**src/rtl/pot_bank_ctrl.sv**
```systemverilog
// pot_bank_ctrl
//   POKEY paddle register bank and scan sequencer. A CPU write to POTGO raises
//   a scan request to every pot scanner; each scanner's one-cycle done pulse
//   drops its request and, one cycle later, its 8-bit result is captured into
//   POTn and its ALLPOT bit is cleared. Channels that have not reported by the
//   end of the timeout window are force-completed with MAX_COUNT.
//
//   state | meaning
//   IDLE  | no scan in flight; a POTGO write (or a pending one) starts a scan
//   SCAN  | requests outstanding or captures pending; tcnt counts scan cycles
//
// Ports
//   clk        system clock, all logic on posedge
//   rst        synchronous active-high reset
//   addr       register address (reads and POTGO decode)
//   wr_en      CPU write strobe (data is irrelevant, only the address matters)
//   rd_en      CPU read strobe
//   pot_rdy    per-channel done pulse from the scanners
//   pot_val    scanner results, channel i in pot_val[8i+7:8i]
//   potgo_out  per-channel scan request level
//   data_out   registered read data
//   allpot     bit i set while channel i is unresolved
//   scan_busy  high while in SCAN
module pot_bank_ctrl #(
    parameter int          NUM_POTS    = 8,
    parameter int          TIMEOUT     = 300,
    parameter logic [7:0]  MAX_COUNT   = 8'hE4,
    parameter logic [3:0]  POTGO_ADDR  = 4'hB,
    parameter logic [3:0]  ALLPOT_ADDR = 4'h8
) (
    input  logic                  clk,
    input  logic                  rst,
    input  logic [3:0]            addr,
    input  logic                  wr_en,
    input  logic                  rd_en,
    input  logic [NUM_POTS-1:0]   pot_rdy,
    input  logic [8*NUM_POTS-1:0] pot_val,
    output logic [NUM_POTS-1:0]   potgo_out,
    output logic [7:0]            data_out,
    output logic [7:0]            allpot,
    output logic                  scan_busy
);

    typedef enum logic {IDLE, SCAN} state_t;

    localparam logic [7:0]          ALL_MASK = 8'((1 << NUM_POTS) - 1);
    localparam logic [NUM_POTS-1:0] ALL_GO   = {NUM_POTS{1'b1}};
    localparam logic [8:0]          TC_LAST  = 9'(TIMEOUT - 1);

    state_t              state;
    logic [7:0]          pot_reg [NUM_POTS];
    logic [NUM_POTS-1:0] cap_pend;
    logic                go_pend;
    logic [8:0]          tcnt;

    logic                potgo_hit;
    logic [NUM_POTS-1:0] rdy_hit;
    logic [NUM_POTS-1:0] to_hit;
    logic [NUM_POTS-1:0] potgo_nxt;
    logic                scan_done;
    logic [7:0]          rd_mux;

    always_comb begin
        potgo_hit = wr_en && (addr == POTGO_ADDR);
        // Only channels still requesting may report; late pulses are ignored.
        rdy_hit   = pot_rdy & potgo_out;
        // On the timeout edge a same-cycle rdy still wins over force-completion.
        to_hit    = '0;
        if (state == SCAN && tcnt == TC_LAST)
            to_hit = potgo_out & ~pot_rdy;
        potgo_nxt = potgo_out & ~rdy_hit & ~to_hit;
        // Exit looks at post-edge values so the final capture and the exit
        // happen on the same edge.
        scan_done = (potgo_nxt == '0) && (rdy_hit == '0);
    end

    always_comb begin
        rd_mux = 8'h00;
        if (addr == ALLPOT_ADDR)
            rd_mux = allpot;
        for (int i = 0; i < NUM_POTS; i++) begin
            if (addr == 4'(i))
                rd_mux = pot_reg[i];
        end
    end

    always_ff @(posedge clk) begin
        if (rst) begin
            state     <= IDLE;
            potgo_out <= '0;
            cap_pend  <= '0;
            go_pend   <= 1'b0;
            tcnt      <= '0;
            allpot    <= 8'h00;
            data_out  <= 8'h00;
            scan_busy <= 1'b0;
            for (int i = 0; i < NUM_POTS; i++)
                pot_reg[i] <= 8'h00;
        end else begin
            if (rd_en)
                data_out <= rd_mux;

            case (state)
                IDLE: begin
                    if (potgo_hit || go_pend) begin
                        state     <= SCAN;
                        scan_busy <= 1'b1;
                        potgo_out <= ALL_GO;
                        allpot    <= ALL_MASK;
                        tcnt      <= '0;
                        go_pend   <= 1'b0;
                    end
                end

                SCAN: begin
                    if (tcnt != 9'h1FF)
                        tcnt <= tcnt + 9'd1;
                    potgo_out <= potgo_nxt;
                    cap_pend  <= rdy_hit;
                    for (int i = 0; i < NUM_POTS; i++) begin
                        // Scanner result is valid the cycle after its rdy pulse.
                        if (cap_pend[i]) begin
                            pot_reg[i] <= pot_val[8*i +: 8];
                            allpot[i]  <= 1'b0;
                        end
                        if (to_hit[i]) begin
                            pot_reg[i] <= MAX_COUNT;
                            allpot[i]  <= 1'b0;
                        end
                    end
                    if (scan_done) begin
                        if (go_pend) begin
                            potgo_out <= ALL_GO;
                            allpot    <= ALL_MASK;
                            tcnt      <= '0;
                            go_pend   <= 1'b0;
                        end else begin
                            state     <= IDLE;
                            scan_busy <= 1'b0;
                        end
                    end
                    // A new POTGO never disturbs the scan in flight; repeated
                    // writes collapse into one pending request.
                    if (potgo_hit)
                        go_pend <= 1'b1;
                end

                default: state <= IDLE;
            endcase
        end
    end

endmodule

```
**config.mk**
```make
export PLATFORM = asap7
export DESIGN_NAME = pot_bank_ctrl
export DESIGN_NICKNAME = d
export VERILOG_FILES = /design/src/rtl/pot_bank_ctrl.sv
export SDC_FILE = /design/constraint.sdc
export NUM_CORES = 1
export LEC_CHECK = 0
export BUFFER_PORTS_ARGS = -buffer_cell BUFx3_ASAP7_75t_R
export CELL_PAD_IN_SITES_DETAIL_PLACEMENT = 0
export CELL_PAD_IN_SITES_GLOBAL_PLACEMENT = 1
export CORE_ASPECT_RATIO = 1.1
export CORE_MARGIN = 2.5
export CORE_UTILIZATION = 45
export CORNER = BC
export DETAILED_ROUTE_END_ITERATION = 10
export PLACE_DENSITY_LB_ADDON = 0.1
export SLEW_MARGIN = 20
export SYNTH_ARGS = -nofsm -noshare
export SYNTH_HDL_FRONTEND = slang
export SYNTH_SLANG_ARGS = --single-unit
```
**constraint.sdc**
```tcl
# times in ps, capacitances in fF
create_clock -name clk -period 280 [get_ports clk]
set_clock_uncertainty 20 [all_clocks]
set_input_delay 56 -clock clk [delete_from_list [all_inputs] [get_ports clk]]
set_output_delay 56 -clock clk [all_outputs]
set_load 1 [all_outputs]
```
==> results by group, run 1 <==
Timing
  • # setup viols final: 0
  • Setup TNS: 0 ps
  • Minimum clock period: 253 ps
  • PnR worst setup slack: 27.3 ps
  • Unrepaired setup endpoints after global routing: no
  • Fin. Hold Viols: 0
  • Pins Over Slew Limit: 0
  • Fmax: 3.96 GHz
  • Worst Max-Slew Pin Slew: 75.0 ps
  • Max_slew headroom: 76.6%
  • Fin crit share: 90.2%

Outcome
  • Outcome: complete, no violations

Floorplan
  • Initial Util: 46.5%
  • Die X: 17.9 microns
  • Die Area: 342 sq um
  • Num rows: 51
  • # IOs: 105
  • Core area: 176 sq um
  • Die height: 19.1 microns

Detailed routing
  • Top Metal Used: M5
  • Initial DRC count: 169
  • Router iterations before antenna repair: 4
  • ANT nets after route: 0
  • DRC: 0
  • Vias per Instance: 7.47
  • Final WL: 2180 microns
  • Vias: 6462
  • M3 Wirelength: 1040 microns
  • DR WL/cell: 2.52 microns
  • M2 Wirelength: 818 microns
  • M4 WL: 206 microns

Hold path
  • Hold path depth: 4
  • Min-delay worst type: input pin to flop

Placement
  • Placement-stage worst setup slack: 16.0 ps
  • Post-DP HPWL: 1750 microns
  • GP Congestion: 0.551
  • Port buffer count: 104
  • Post-place instance area: 92.2 sq um

Logic synthesis
  • Synth Area per Inst: 0.129 sq um
  • Post-synth top flop: DFFHQNx1
  • Post-synth top cells: DFFHQNx1, INVx1, AO21x1
  • Area leader, netlist: DFFHQNx1
  • Post-synthesis sequential area ratio: 38.4%
  • Most frequent cell after synthesis: DFFHQNx1
  • Post-synth ARST share: 0%
  • Synth Net Count: 713
  • Synth Register Bits: 108
  • YS warnings: 1
  • Mapped Cells: 633
  • Post-synth top area share: 38.4%
  • Synth top area cells: DFFHQNx1, AO21x1, NOR2x1
  • Synthesized area: 81.9 sq um
  • Yosys cell types: 35

Clocking
  • Longest Clk Path Bufs: 2
  • Reg clk slew, reported paths: 23 ps
  • Num CTS Buffers: 9
  • Total clock sinks: 108
  • H-tree depth: 3
  • CTS tree: built
  • Clock root buffer: BUFx4
  • Setup Fix Bufs, Post-CTS: 0
  • Clock Latency Late Sink: 52 ps

Power and ir drop
  • Leakage: 60.8 nW
  • Net Sw Frac: 25.8%
  • Combinational power share: 14.3%
  • Power Density: 11500 mW/mm^2
  • Flop pwr share: 53.6%
  • Internal power: 823 uW
  • Net Switching: 287 uW
  • Clock Power Share: 32.1%
  • Peak VDD IR: 0.00339 V

Critical path
  • FF-to-FF path depth: 7
  • Worst-path fanout max: 14
  • Crit. End Element: flop
  • CP required: 299 ps
  • Startpoint types: flop
  • WP data arrival: 271 ps
  • Worst Path Class, Setup: flop to flop

Final layout
  • Register Area: 31.5 sq um
  • Largest register FFs: 64
  • Area of the multi-input gates: 43.9 sq um
  • Fraction of layout cells with a size suffix above 1: 38.0%
  • Design area: 96.7 sq um
  • Synthesis-to-finish area growth: 18.1%
  • N_diodes: 0
  • Fill cells: 941
  • Nets: 838

Global routing
  • GRT Overall Usage: 7.50%
  • Aggregate global routing overflow: 0
  • Vias in the first global route: 6089
  • First-pass GRT wire length: 3260 microns
  • Pin count of the biggest net entering global routing: 33

Run
  • Max-cap viol count: 0
## final timing paths
| check | endpoint | slack (ps) | start |
|---|---|---|---|
| setup / recovery | potgo_out[0]$_SDFFE_PP0P_ | 27 | tcnt[6]$_SDFFE_PP0P_ |
| hold / removal | pot_reg[0][6]$_SDFFCE_PN0P_ | 6 | pot_val[6] |
| setup reg to reg | potgo_out[0]$_SDFFE_PP0P_ | 27 | tcnt[6]$_SDFFE_PP0P_ |
| hold reg to reg | potgo_out[4]$_SDFFE_PP0P_ | 23 | potgo_out[4]$_SDFFE_PP0P_ |
## area by class of cell
type                    count  share of cell area (%)
clock inverters             3                   0.317
clock buffers              13                    1.67
inverters                  69                    3.15
flip-flops and latches    108                    32.6
repair buffers            159                    13.9
multi-input cells         411                    45.3
well taps                 102                    3.07
## cell usage in the layout, fill, tap and decap left out, drive strengths merged, types with 22 or more instances in the layout
| cell | count |
|---|---|
| BUF | 172 |
| OA21 | 30 |
| OR3 | 26 |
| AND2 | 22 |
| AO21 | 63 |
| AND3 | 23 |
| OAI21 | 22 |
| DFFHQN | 108 |
| INV | 72 |
| AO32 | 31 |
| NOR2 | 57 |
## metal layers
metal | global-route usage (%) | vias up
M7 | 0 | -
M3 | 15.1 | 370
M1 | - | 2520
M6 | 0 | 0
M2 | 15.5 | 3485
M4 | 3.06 | 87
M5 | 2.84 | 0
## logic make-up after synthesis
family	Yosys count	share of synthesized area, %
AOI/OAI and AO/OA	225	32.5
and+or+nand+nor	182	20.3
buffers and inverters	114	8.01
DFF	108	38.4
xor gates and xnor gates	4	0.783
## timing repair
item / 4_1_cts / 5_1_grt
hold endpoints to repair: 28 / 8
gates resized for setup: 0 / 0
hold buffers: 28 / 8
setup endpoints to repair: 0 / 0
## power groups by stage
stage / clock (mW) / combinational (mW) / sequential (mW)
6_report: 0.356 / 0.159 / 0.595
3_3_place_gp: 0 / 0.147 / 0.618
2_1_floorplan: 0 / 0.0883 / 0.617
5_1_grt: 0.375 / 0.165 / 0.595
4_1_cts: 0.359 / 0.157 / 0.595
3_5_place_dp: 0 / 0.148 / 0.618
## worst max-delay path, cell delays in order, from the launching register on
cell and delay [ps]:
DFFHQNx1 51, AND4x1 27, AND3x4 24, AO22x1 23, AND4x2 31, NOR2x2 21
BUFx3 27, AOI221x1 13
## metrics by stage
step / utilization [%] / cells / hold WS [ps] / power, mW
6_report: 54.9 / 865 / 6.27 / 1.11
3_5_place_dp: 52.3 / 813 / 21.4 / 0.766
4_1_cts: 54.6 / 857 / 0.725 / 1.11
3_3_place_gp: 52.3 / 813 / 21.1 / 0.765
2_1_floorplan: - / 633 / 19.6 / 0.705
5_1_grt: 54.9 / 865 / 3.31 / 1.14
Power figures use the tool's default switching activity.
==> run 2, diff against run 1 <==
Settings changed: GPL_TIMING_DRIVEN set to 0.
==> run 2 against run 1 <==
Compared with the run above:
- global-route usage up 0.29 points
- first-iteration DRC count grew 14%
- largest power group unchanged
- non-clock buffer count up 14
==> results by group, run 2 (synthesized netlist as in run 1, its figures left out) <==
Outcome
  • Outcome: complete, no violations (unchanged)

Power and ir drop
  • Leakage: 62.0 nW (was 60.8 nW)
  • Clock Power Share: 30.4% (was 32.1%)
  • Flop pwr share: 55.0% (was 53.6%)
  • Power Density: 11100 mW/mm^2 (was 11500 mW/mm^2)
  • Net Sw Frac: 25.1% (was 25.8%)
  • Combinational power share: 14.6% (was 14.3%)
  • Internal power: 810 uW (was 823 uW)
  • Peak VDD IR: 0.00418 V (was 0.00339 V)
  • Net Switching: 271 uW (was 287 uW)

Clocking
  • CTS resizes: 0 (unchanged)
  • CTS tree: built (unchanged)
  • Longest Clk Path Bufs: 2 (unchanged)
  • H-tree depth: 3 (unchanged)
  • Total clock sinks: 108 (unchanged)
  • Num CTS Buffers: 9 (unchanged)
  • Setup Fix Bufs, Post-CTS: 0 (unchanged)
  • Count of hold buffers inserted by post-cts repair: 24 (was 28)
  • Clock Latency Late Sink: 50 ps (was 52 ps)
  • Clock root buffer: BUFx4 (unchanged)
  • Reg clk slew, reported paths: 22 ps (was 23 ps)

Timing
  • Unrepaired setup endpoints after global routing: no (unchanged)
  • Max_slew headroom: 82.0% (was 76.6%)
  • Pins Over Slew Limit: 0 (unchanged)
  • Worst Max-Slew Pin Slew: 57.6 ps (was 75.0 ps)
  • Minimum clock period: 263 ps (was 253 ps)
  • # setup viols final: 0 (unchanged)
  • Fin. Hold Viols: 0 (unchanged)
  • Setup TNS: 0 ps (unchanged)
  • Fin crit share: 94.1% (was 90.2%)
  • Fmax: 3.80 GHz (was 3.96 GHz)

Global routing
  • GRT busiest layer: M2 (unchanged)
  • M3 Track Usage GR: 15.5% (was 15.1%)
  • Aggregate global routing overflow: 0 (unchanged)
  • Pin count of the biggest net entering global routing: 16 (was 33)
  • Vias in the first global route: 6309 (was 6089)
  • First-pass GRT wire length: 3380 microns (was 3260 microns)
  • M2 GRT Util: 16.1% (was 15.5%)
  • GR Layer Usage M4: 2.86% (was 3.06%)
  • GRT Overall Usage: 7.79% (was 7.50%)

Detailed routing
  • Vias per Instance: 7.36 (was 7.47)
  • DR WL/cell: 2.57 microns (was 2.52 microns)
  • ANT nets after route: 0 (unchanged)
  • Router iterations before antenna repair: 4 (unchanged)
  • Initial DRC count: 193 (was 169)
  • DRC: 0 (unchanged)
  • Vias: 6458 (was 6462)
  • Final WL: 2260 microns (was 2180 microns)

Critical path
  • WP data arrival: 281 ps (was 271 ps)
  • FF-to-FF path depth: 7 (unchanged)
  • Crit. End Element: flop (unchanged)
  • Worst path slowest cell: DFFHQNx1 (unchanged)
  • Worst Path Class, Setup: flop to flop (unchanged)
  • Crit path max-delay family: simple AND/OR/NAND/NOR gates (unchanged)
  • Startpoint types: flop (unchanged)
  • Cell count along the critical path: 7 (unchanged)
  • Worst path buffer plus inverter count: 1 (unchanged)
  • Worst-path fanout max: 10 (was 14)
  • Slowest cell delay on critical path: 52 ps (was 51 ps)
  • Crit-path cells: AND4x1 > AND3x4 > AO22x1 > AND4x2 > NOR2x2 > BUFx3 > AOI221x1 (unchanged)
  • Worst setup path startpoint: tcnt[7]$_SDFFE_PP0P_ (was tcnt[6]$_SDFFE_PP0P_)
  • CP required: 298 ps (was 299 ps)
  • R2R Path Start: tcnt[7]$_SDFFE_PP0P_ (was tcnt[6]$_SDFFE_PP0P_)

Hold path
  • Min-delay worst type: input pin to flop (unchanged)
  • HP Start: pot_val[46] (was pot_val[6])
  • Hold path depth: 2 (was 4)

Final layout
  • Post-route insts no fill: 877 (was 865)
  • N_diodes: 0 (unchanged)
  • Most frequent cells in the layout: DFFHQNx1, BUFx3, BUFx2 (was BUFx3, DFFHQNx1, INVx1)
  • Commonest non-fill, non-tap cell in the layout: DFFHQNx1 (was BUFx3)
  • Fraction of layout cells with a size suffix above 1: 39.0% (was 38.0%)
  • Synthesis-to-finish area growth: 18.8% (was 18.1%)
  • Fill cells: 941 (unchanged)
  • Nets: 852 (was 838)
  • Largest register FFs: 64 (unchanged)

Floorplan
  • Die X: 17.9 microns (unchanged)
  • Initial Util: 46.5% (unchanged)
  • Die height: 19.1 microns (unchanged)
  • # IOs: 105 (unchanged)
  • Num rows: 51 (unchanged)
  • Core area: 176 sq um (unchanged)
  • Die Area: 342 sq um (unchanged)

Run
  • Max-cap viol count: 0 (unchanged)

Placement
  • Dpl cells: 836 (was 813)
  • Post-DP HPWL: 1800 microns (was 1750 microns)
  • Port buffer count: 101 (was 104)
  • GP Congestion: 0.565 (was 0.551)
==> run 2: final timing paths <==
kind | to | slack (ps)
worst max-delay path | potgo_out[2]$_SDFFE_PP0P_ | 17
worst min-delay path | pot_reg[1][14]$_SDFFCE_PP1P_ | 2
worst max register to register | potgo_out[2]$_SDFFE_PP0P_ | 17
worst min register to register | data_out[5]$_SDFFE_PP0P_ | 22
==> run 2: power by group through the flow <==
stage / sequential, mW / clock [mW] / combinational [mW]
global placement: 0.618 / 0 / 0.148
floorplan: 0.617 / 0 / 0.0883
global route: 0.595 / 0.345 / 0.164
finish: 0.595 / 0.329 / 0.158
detailed placement: 0.618 / 0 / 0.149
CTS: 0.595 / 0.330 / 0.157
==> run 2: metrics by stage <==
stage,total power [mW],setup WS (ps),hold WS (ps),utilization (%),instance area [sq um]
detailed placement,0.768,5.92,21.2,53.2,93.7
global placement,0.767,7.05,21.3,53.2,93.7
finish,1.08,16.7,2.02,55.2,97.3
global route,1.10,9.41,0.177,55.2,97.3
floorplan,0.705,36.9,19.6,-,81.9
CTS,1.08,15.6,0.132,55.1,97.1
==> run 2: layer usage <==
| metal | vias to the layer above | share of wire (%) | routed length [microns] |
|---|---|---|---|
| M1 | 2546 | - | - |
| M3 | 351 | 47 | 1060 |
| M4 | 81 | 9.2 | 208 |
| M6 | 0 | 0 | 0 |
| M7 | - | 0 | 0 |
| M2 | 3480 | 37 | 843 |
| M5 | 0 | 6.5 | 146 |
==> run 2: layout make-up <==
class	count	area [sq um]	share of cell area [%]
clock buffer	13	1.57	1.62
clock inverter	1	0.0729	0.0749
tap	102	2.97	3.06
multi-input combinational	411	43.9	45.1
sequential	108	31.5	32.4
buffer	45	3.51	3.61
timing repair buffer	128	10.8	11.1
inverter	69	3.05	3.13
==> run 3, diff against run 2 <==
Settings changed: ABC_AREA set to 1.
==> run 3 against run 2 <==
Compared with the run above:
- area after synthesis is 1.9% higher
- count of clock-buffer cells in the layout fell by 1
- sequential share of layout area is 0.67 points lower
- combinational power is 6% higher
- synthesized cell count up 7.1%
- critical path type unchanged
- power increased by 2.4%
- sequential cell count is the same
- wire length decreased by 10%
- utilization down 0.37 points
==> results by group, run 3 <==
Clocking
  • Reg clk slew, reported paths: 22 ps (about the same)
  • Setup Fix Bufs, Post-CTS: 0 (unchanged)
  • Clock root buffer: BUFx4 (unchanged)
  • Longest Clk Path Bufs: 2 (unchanged)
  • H-tree depth: 3 (unchanged)
  • Total clock sinks: 108 (unchanged)
  • Num CTS Buffers: 9 (unchanged)
  • Clock Latency Late Sink: 50 ps (about the same)
  • CTS tree: built (unchanged)

Final layout
  • Nets: 903 (was 852)
  • N_diodes: 0 (unchanged)
  • Synthesis-to-finish area growth: 19.0% (was 18.8%)
  • Fill cells: 1038 (was 941)
  • Fraction of layout cells with a size suffix above 1: 33.1% (was 39.0%)
  • Largest register FFs: 64 (unchanged)
  • Final core utilization: 54.9% (was 55.2%)
  • Commonest non-fill, non-tap cell in the layout: INVx1 (was DFFHQNx1)
  • Design area: 99.4 sq um (was 97.3 sq um)
  • Most frequent cells in the layout: INVx1, DFFHQNx1, BUFx3 (was DFFHQNx1, BUFx3, BUFx2)

Floorplan
  • # IOs: 105 (unchanged)
  • Num rows: 52 (was 51)
  • Die height: 19.3 microns (was 19.1 microns)
  • Initial Util: 46.1% (was 46.5%)
  • Core area: 181 sq um (was 176 sq um)
  • Die Area: 347 sq um (was 342 sq um)
  • Die X: 18.0 microns (was 17.9 microns)

Timing
  • Max_slew headroom: 75.4% (was 82.0%)
  • Fin. Hold Viols: 0 (unchanged)
  • # setup viols final: 0 (unchanged)
  • Fin crit share: 93.6% (was 94.1%)
  • Fmax: 3.82 GHz (was 3.80 GHz)
  • Worst Max-Slew Pin Slew: 78.8 ps (was 57.6 ps)
  • Unrepaired setup endpoints after global routing: no (unchanged)
  • Minimum clock period: 262 ps (was 263 ps)
  • Setup TNS: 0 ps (unchanged)
  • Pins Over Slew Limit: 0 (unchanged)

Logic synthesis
  • Post-synth top cells: INVx1, DFFHQNx1, NOR2x1 (was DFFHQNx1, INVx1, AO21x1)
  • Simple-gate portion of the synthesized area: 26.1% (was 20.3%)
  • Compound-gate portion of the synthesized area: 26.7% (was 32.5%)
  • Synthesized area: 83.5 sq um (was 81.9 sq um)
  • Main combinational cell family by area after synthesis: compound AO/OA/AOI/OAI gates (unchanged)
  • Most frequent cell after synthesis: INVx1 (was DFFHQNx1)
  • Mapped Cells: 678 (was 633)
  • Synth Area per Inst: 0.123 sq um (was 0.129 sq um)
  • Synth top area cells: DFFHQNx1, NOR2x1, INVx1 (was DFFHQNx1, AO21x1, NOR2x1)
  • Post-synth ARST share: 0% (unchanged)
  • XOR/XNOR Fraction of Synth Area: 0.576% (was 0.783%)
  • Post-synth top area share: 37.7% (was 38.4%)
  • Yosys cell types: 36 (was 35)
  • Post-synthesis adder-cell area fraction: 0% (unchanged)
  • YS warnings: 1 (unchanged)
  • Synth Net Count: 758 (was 713)
  • Synth Register Bits: 108 (unchanged)
  • Post-synth top flop: DFFHQNx1 (unchanged)
  • Post-synthesis sequential area ratio: 37.7% (was 38.4%)
  • Area leader, netlist: DFFHQNx1 (unchanged)

Global routing
  • GRT Overall Usage: 7.01% (was 7.79%)
  • First-pass GRT wire length: 3100 microns (was 3380 microns)
  • Vias in the first global route: 5981 (was 6309)
  • Aggregate global routing overflow: 0 (unchanged)
  • Pin count of the biggest net entering global routing: 16 (unchanged)

Critical path
  • Worst Path Class, Setup: flop to flop (unchanged)
  • Startpoint types: flop (unchanged)
  • Crit-path cells: NOR2x2 > NAND3x2 > NOR2x2 > AND2x4 > NOR2x2 > OAI21x1 > BUFx6f > NOR2x1 > AO21x2 (was AND4x1 > AND3x4 > AO22x1 > AND4x2 > NOR2x2 > BUFx3 > AOI221x1)
  • Slowest cell delay on critical path: 54 ps (was 52 ps)
  • Worst path slowest cell: DFFHQNx1 (unchanged)
  • WP data arrival: 285 ps (was 281 ps)
  • CP required: 303 ps (was 298 ps)
  • Crit path top cell by count: NOR2x2
  • Crit. End Element: flop (unchanged)
  • Crit path max-delay family: simple AND/OR/NAND/NOR gates (unchanged)
  • Worst-path fanout max: 10 (unchanged)
  • Worst path buffer plus inverter count: 1 (unchanged)

Outcome
  • Outcome: complete, no violations (unchanged)

Power and ir drop
  • Peak VDD IR: 0.00423 V (was 0.00418 V)
  • Leakage: 63.1 nW (was 62.0 nW)
  • Total power: 1.11 mW (was 1.08 mW)
  • Power Density: 11100 mW/mm^2 (about the same)

Detailed routing
  • DRC: 0 (unchanged)
  • Initial DRC count: 85 (was 193)
  • Final WL: 2030 microns (was 2260 microns)
  • Vias: 6131 (was 6458)
  • ANT nets after route: 0 (unchanged)
  • Router iterations before antenna repair: 4 (unchanged)
  • DR WL/cell: 2.18 microns (was 2.57 microns)
  • Vias per Instance: 6.60 (was 7.36)

Placement
  • Post-DP HPWL: 1670 microns (was 1800 microns)
  • Post-place instance area: 95.5 sq um (was 93.7 sq um)
  • GP Congestion: 0.543 (was 0.565)
  • Port buffer count: 102 (was 101)

Run
  • Max-cap viol count: 0 (unchanged)

Hold path
  • Min-delay worst type: input pin to flop (unchanged)
==> run 3: cell count changes after synthesis, moves of 13 or more <==
cell	before	now
AO32x1	31	0
AOI221x1	17	4
OR5x1	1	14
OAI21x1	22	35
INVx1	68	110
OR3x1	26	13
AOI21x1	11	35
OA211x2	20	5
BUFx2	41	25
NAND2x1	18	52
==> run 3: final timing paths <==
path | from | end | slack, ps | cells after the start
setup / recovery | tcnt[0]$_SDFFE_PP0P_ | pot_reg[1][27]$_SDFFCE_PP0P_ | 18 | 9
hold / removal | pot_val[7] | pot_reg[0][7]$_SDFFCE_PN0P_ | 7 | 4
setup reg to reg | tcnt[0]$_SDFFE_PP0P_ | pot_reg[1][27]$_SDFFCE_PP0P_ | 18 | 9
hold reg to reg | pot_reg[0][13]$_SDFFCE_PN0P_ | pot_reg[0][13]$_SDFFCE_PN0P_ | 15 | 1
==> run 3: routing by layer <==
| metal | global-route usage, % | share of wire, % | wire length, microns |
|---|---|---|---|
| M5 | 2.97 | 5.7 | 116 |
| M6 | 0 | 0 | 0 |
| M7 | 0 | 0 | 0 |
| M4 | 2.54 | 8.2 | 167 |
| M2 | 14.9 | 40 | 811 |
| M3 | 13.8 | 46 | 935 |
==> run 3: power by group <==
part / internal (mW) / leakage (nW) / switching (mW)
combinational: 0.0841 / 44.1 / 0.0842
sequential: 0.597 / 17.7 / 0.0129
clock: 0.140 / 1.32 / 0.189
total: 0.821 / 63.1 / 0.286
==> run 3: tightest hold or removal path, delay by kind of cell <==
kind	cells	cell delay [ps]
compound gates	2	20
buf+inv	2	14
==> run 3: repair_timing <==
item                                   in CTS  in global routing
hold buffers                               32                  0
gates resized for setup                     0                  0
endpoints found under the hold margin      32                  0
==> run 3: logic make-up (layout without fill, tap and decap cells) <==
group,count (synthesis),after routing
simple gates,222,222
xor+xnor,3,3
flops,108,108
compound gates,199,199
buf+inv,146,293
==> run 3: area by class of cell <==
type	count	area [sq um]	share of cell area, %
Buffer	28	2.20	2.21
Clock buffer	12	1.55	1.55
Clock inverter	1	0.0729	0.0733
Inverter	118	5.28	5.31
Multi-Input combinational cell	424	44.5	44.8
Sequential cell	108	31.5	31.7
Tap cell	104	3.03	3.05
Timing Repair Buffer	134	11.3	11.3
==> run 3: per-stage QoR <==
step,setup WS (ps),instances,hold WS (ps)
after floorplan,41.7,678,13.0
after global placement,19.0,884,14.4
after detailed placement,18.4,884,14.5
after CTS,20.6,929,4.43
after global routing,10.9,929,3.99
final,18.0,929,6.68
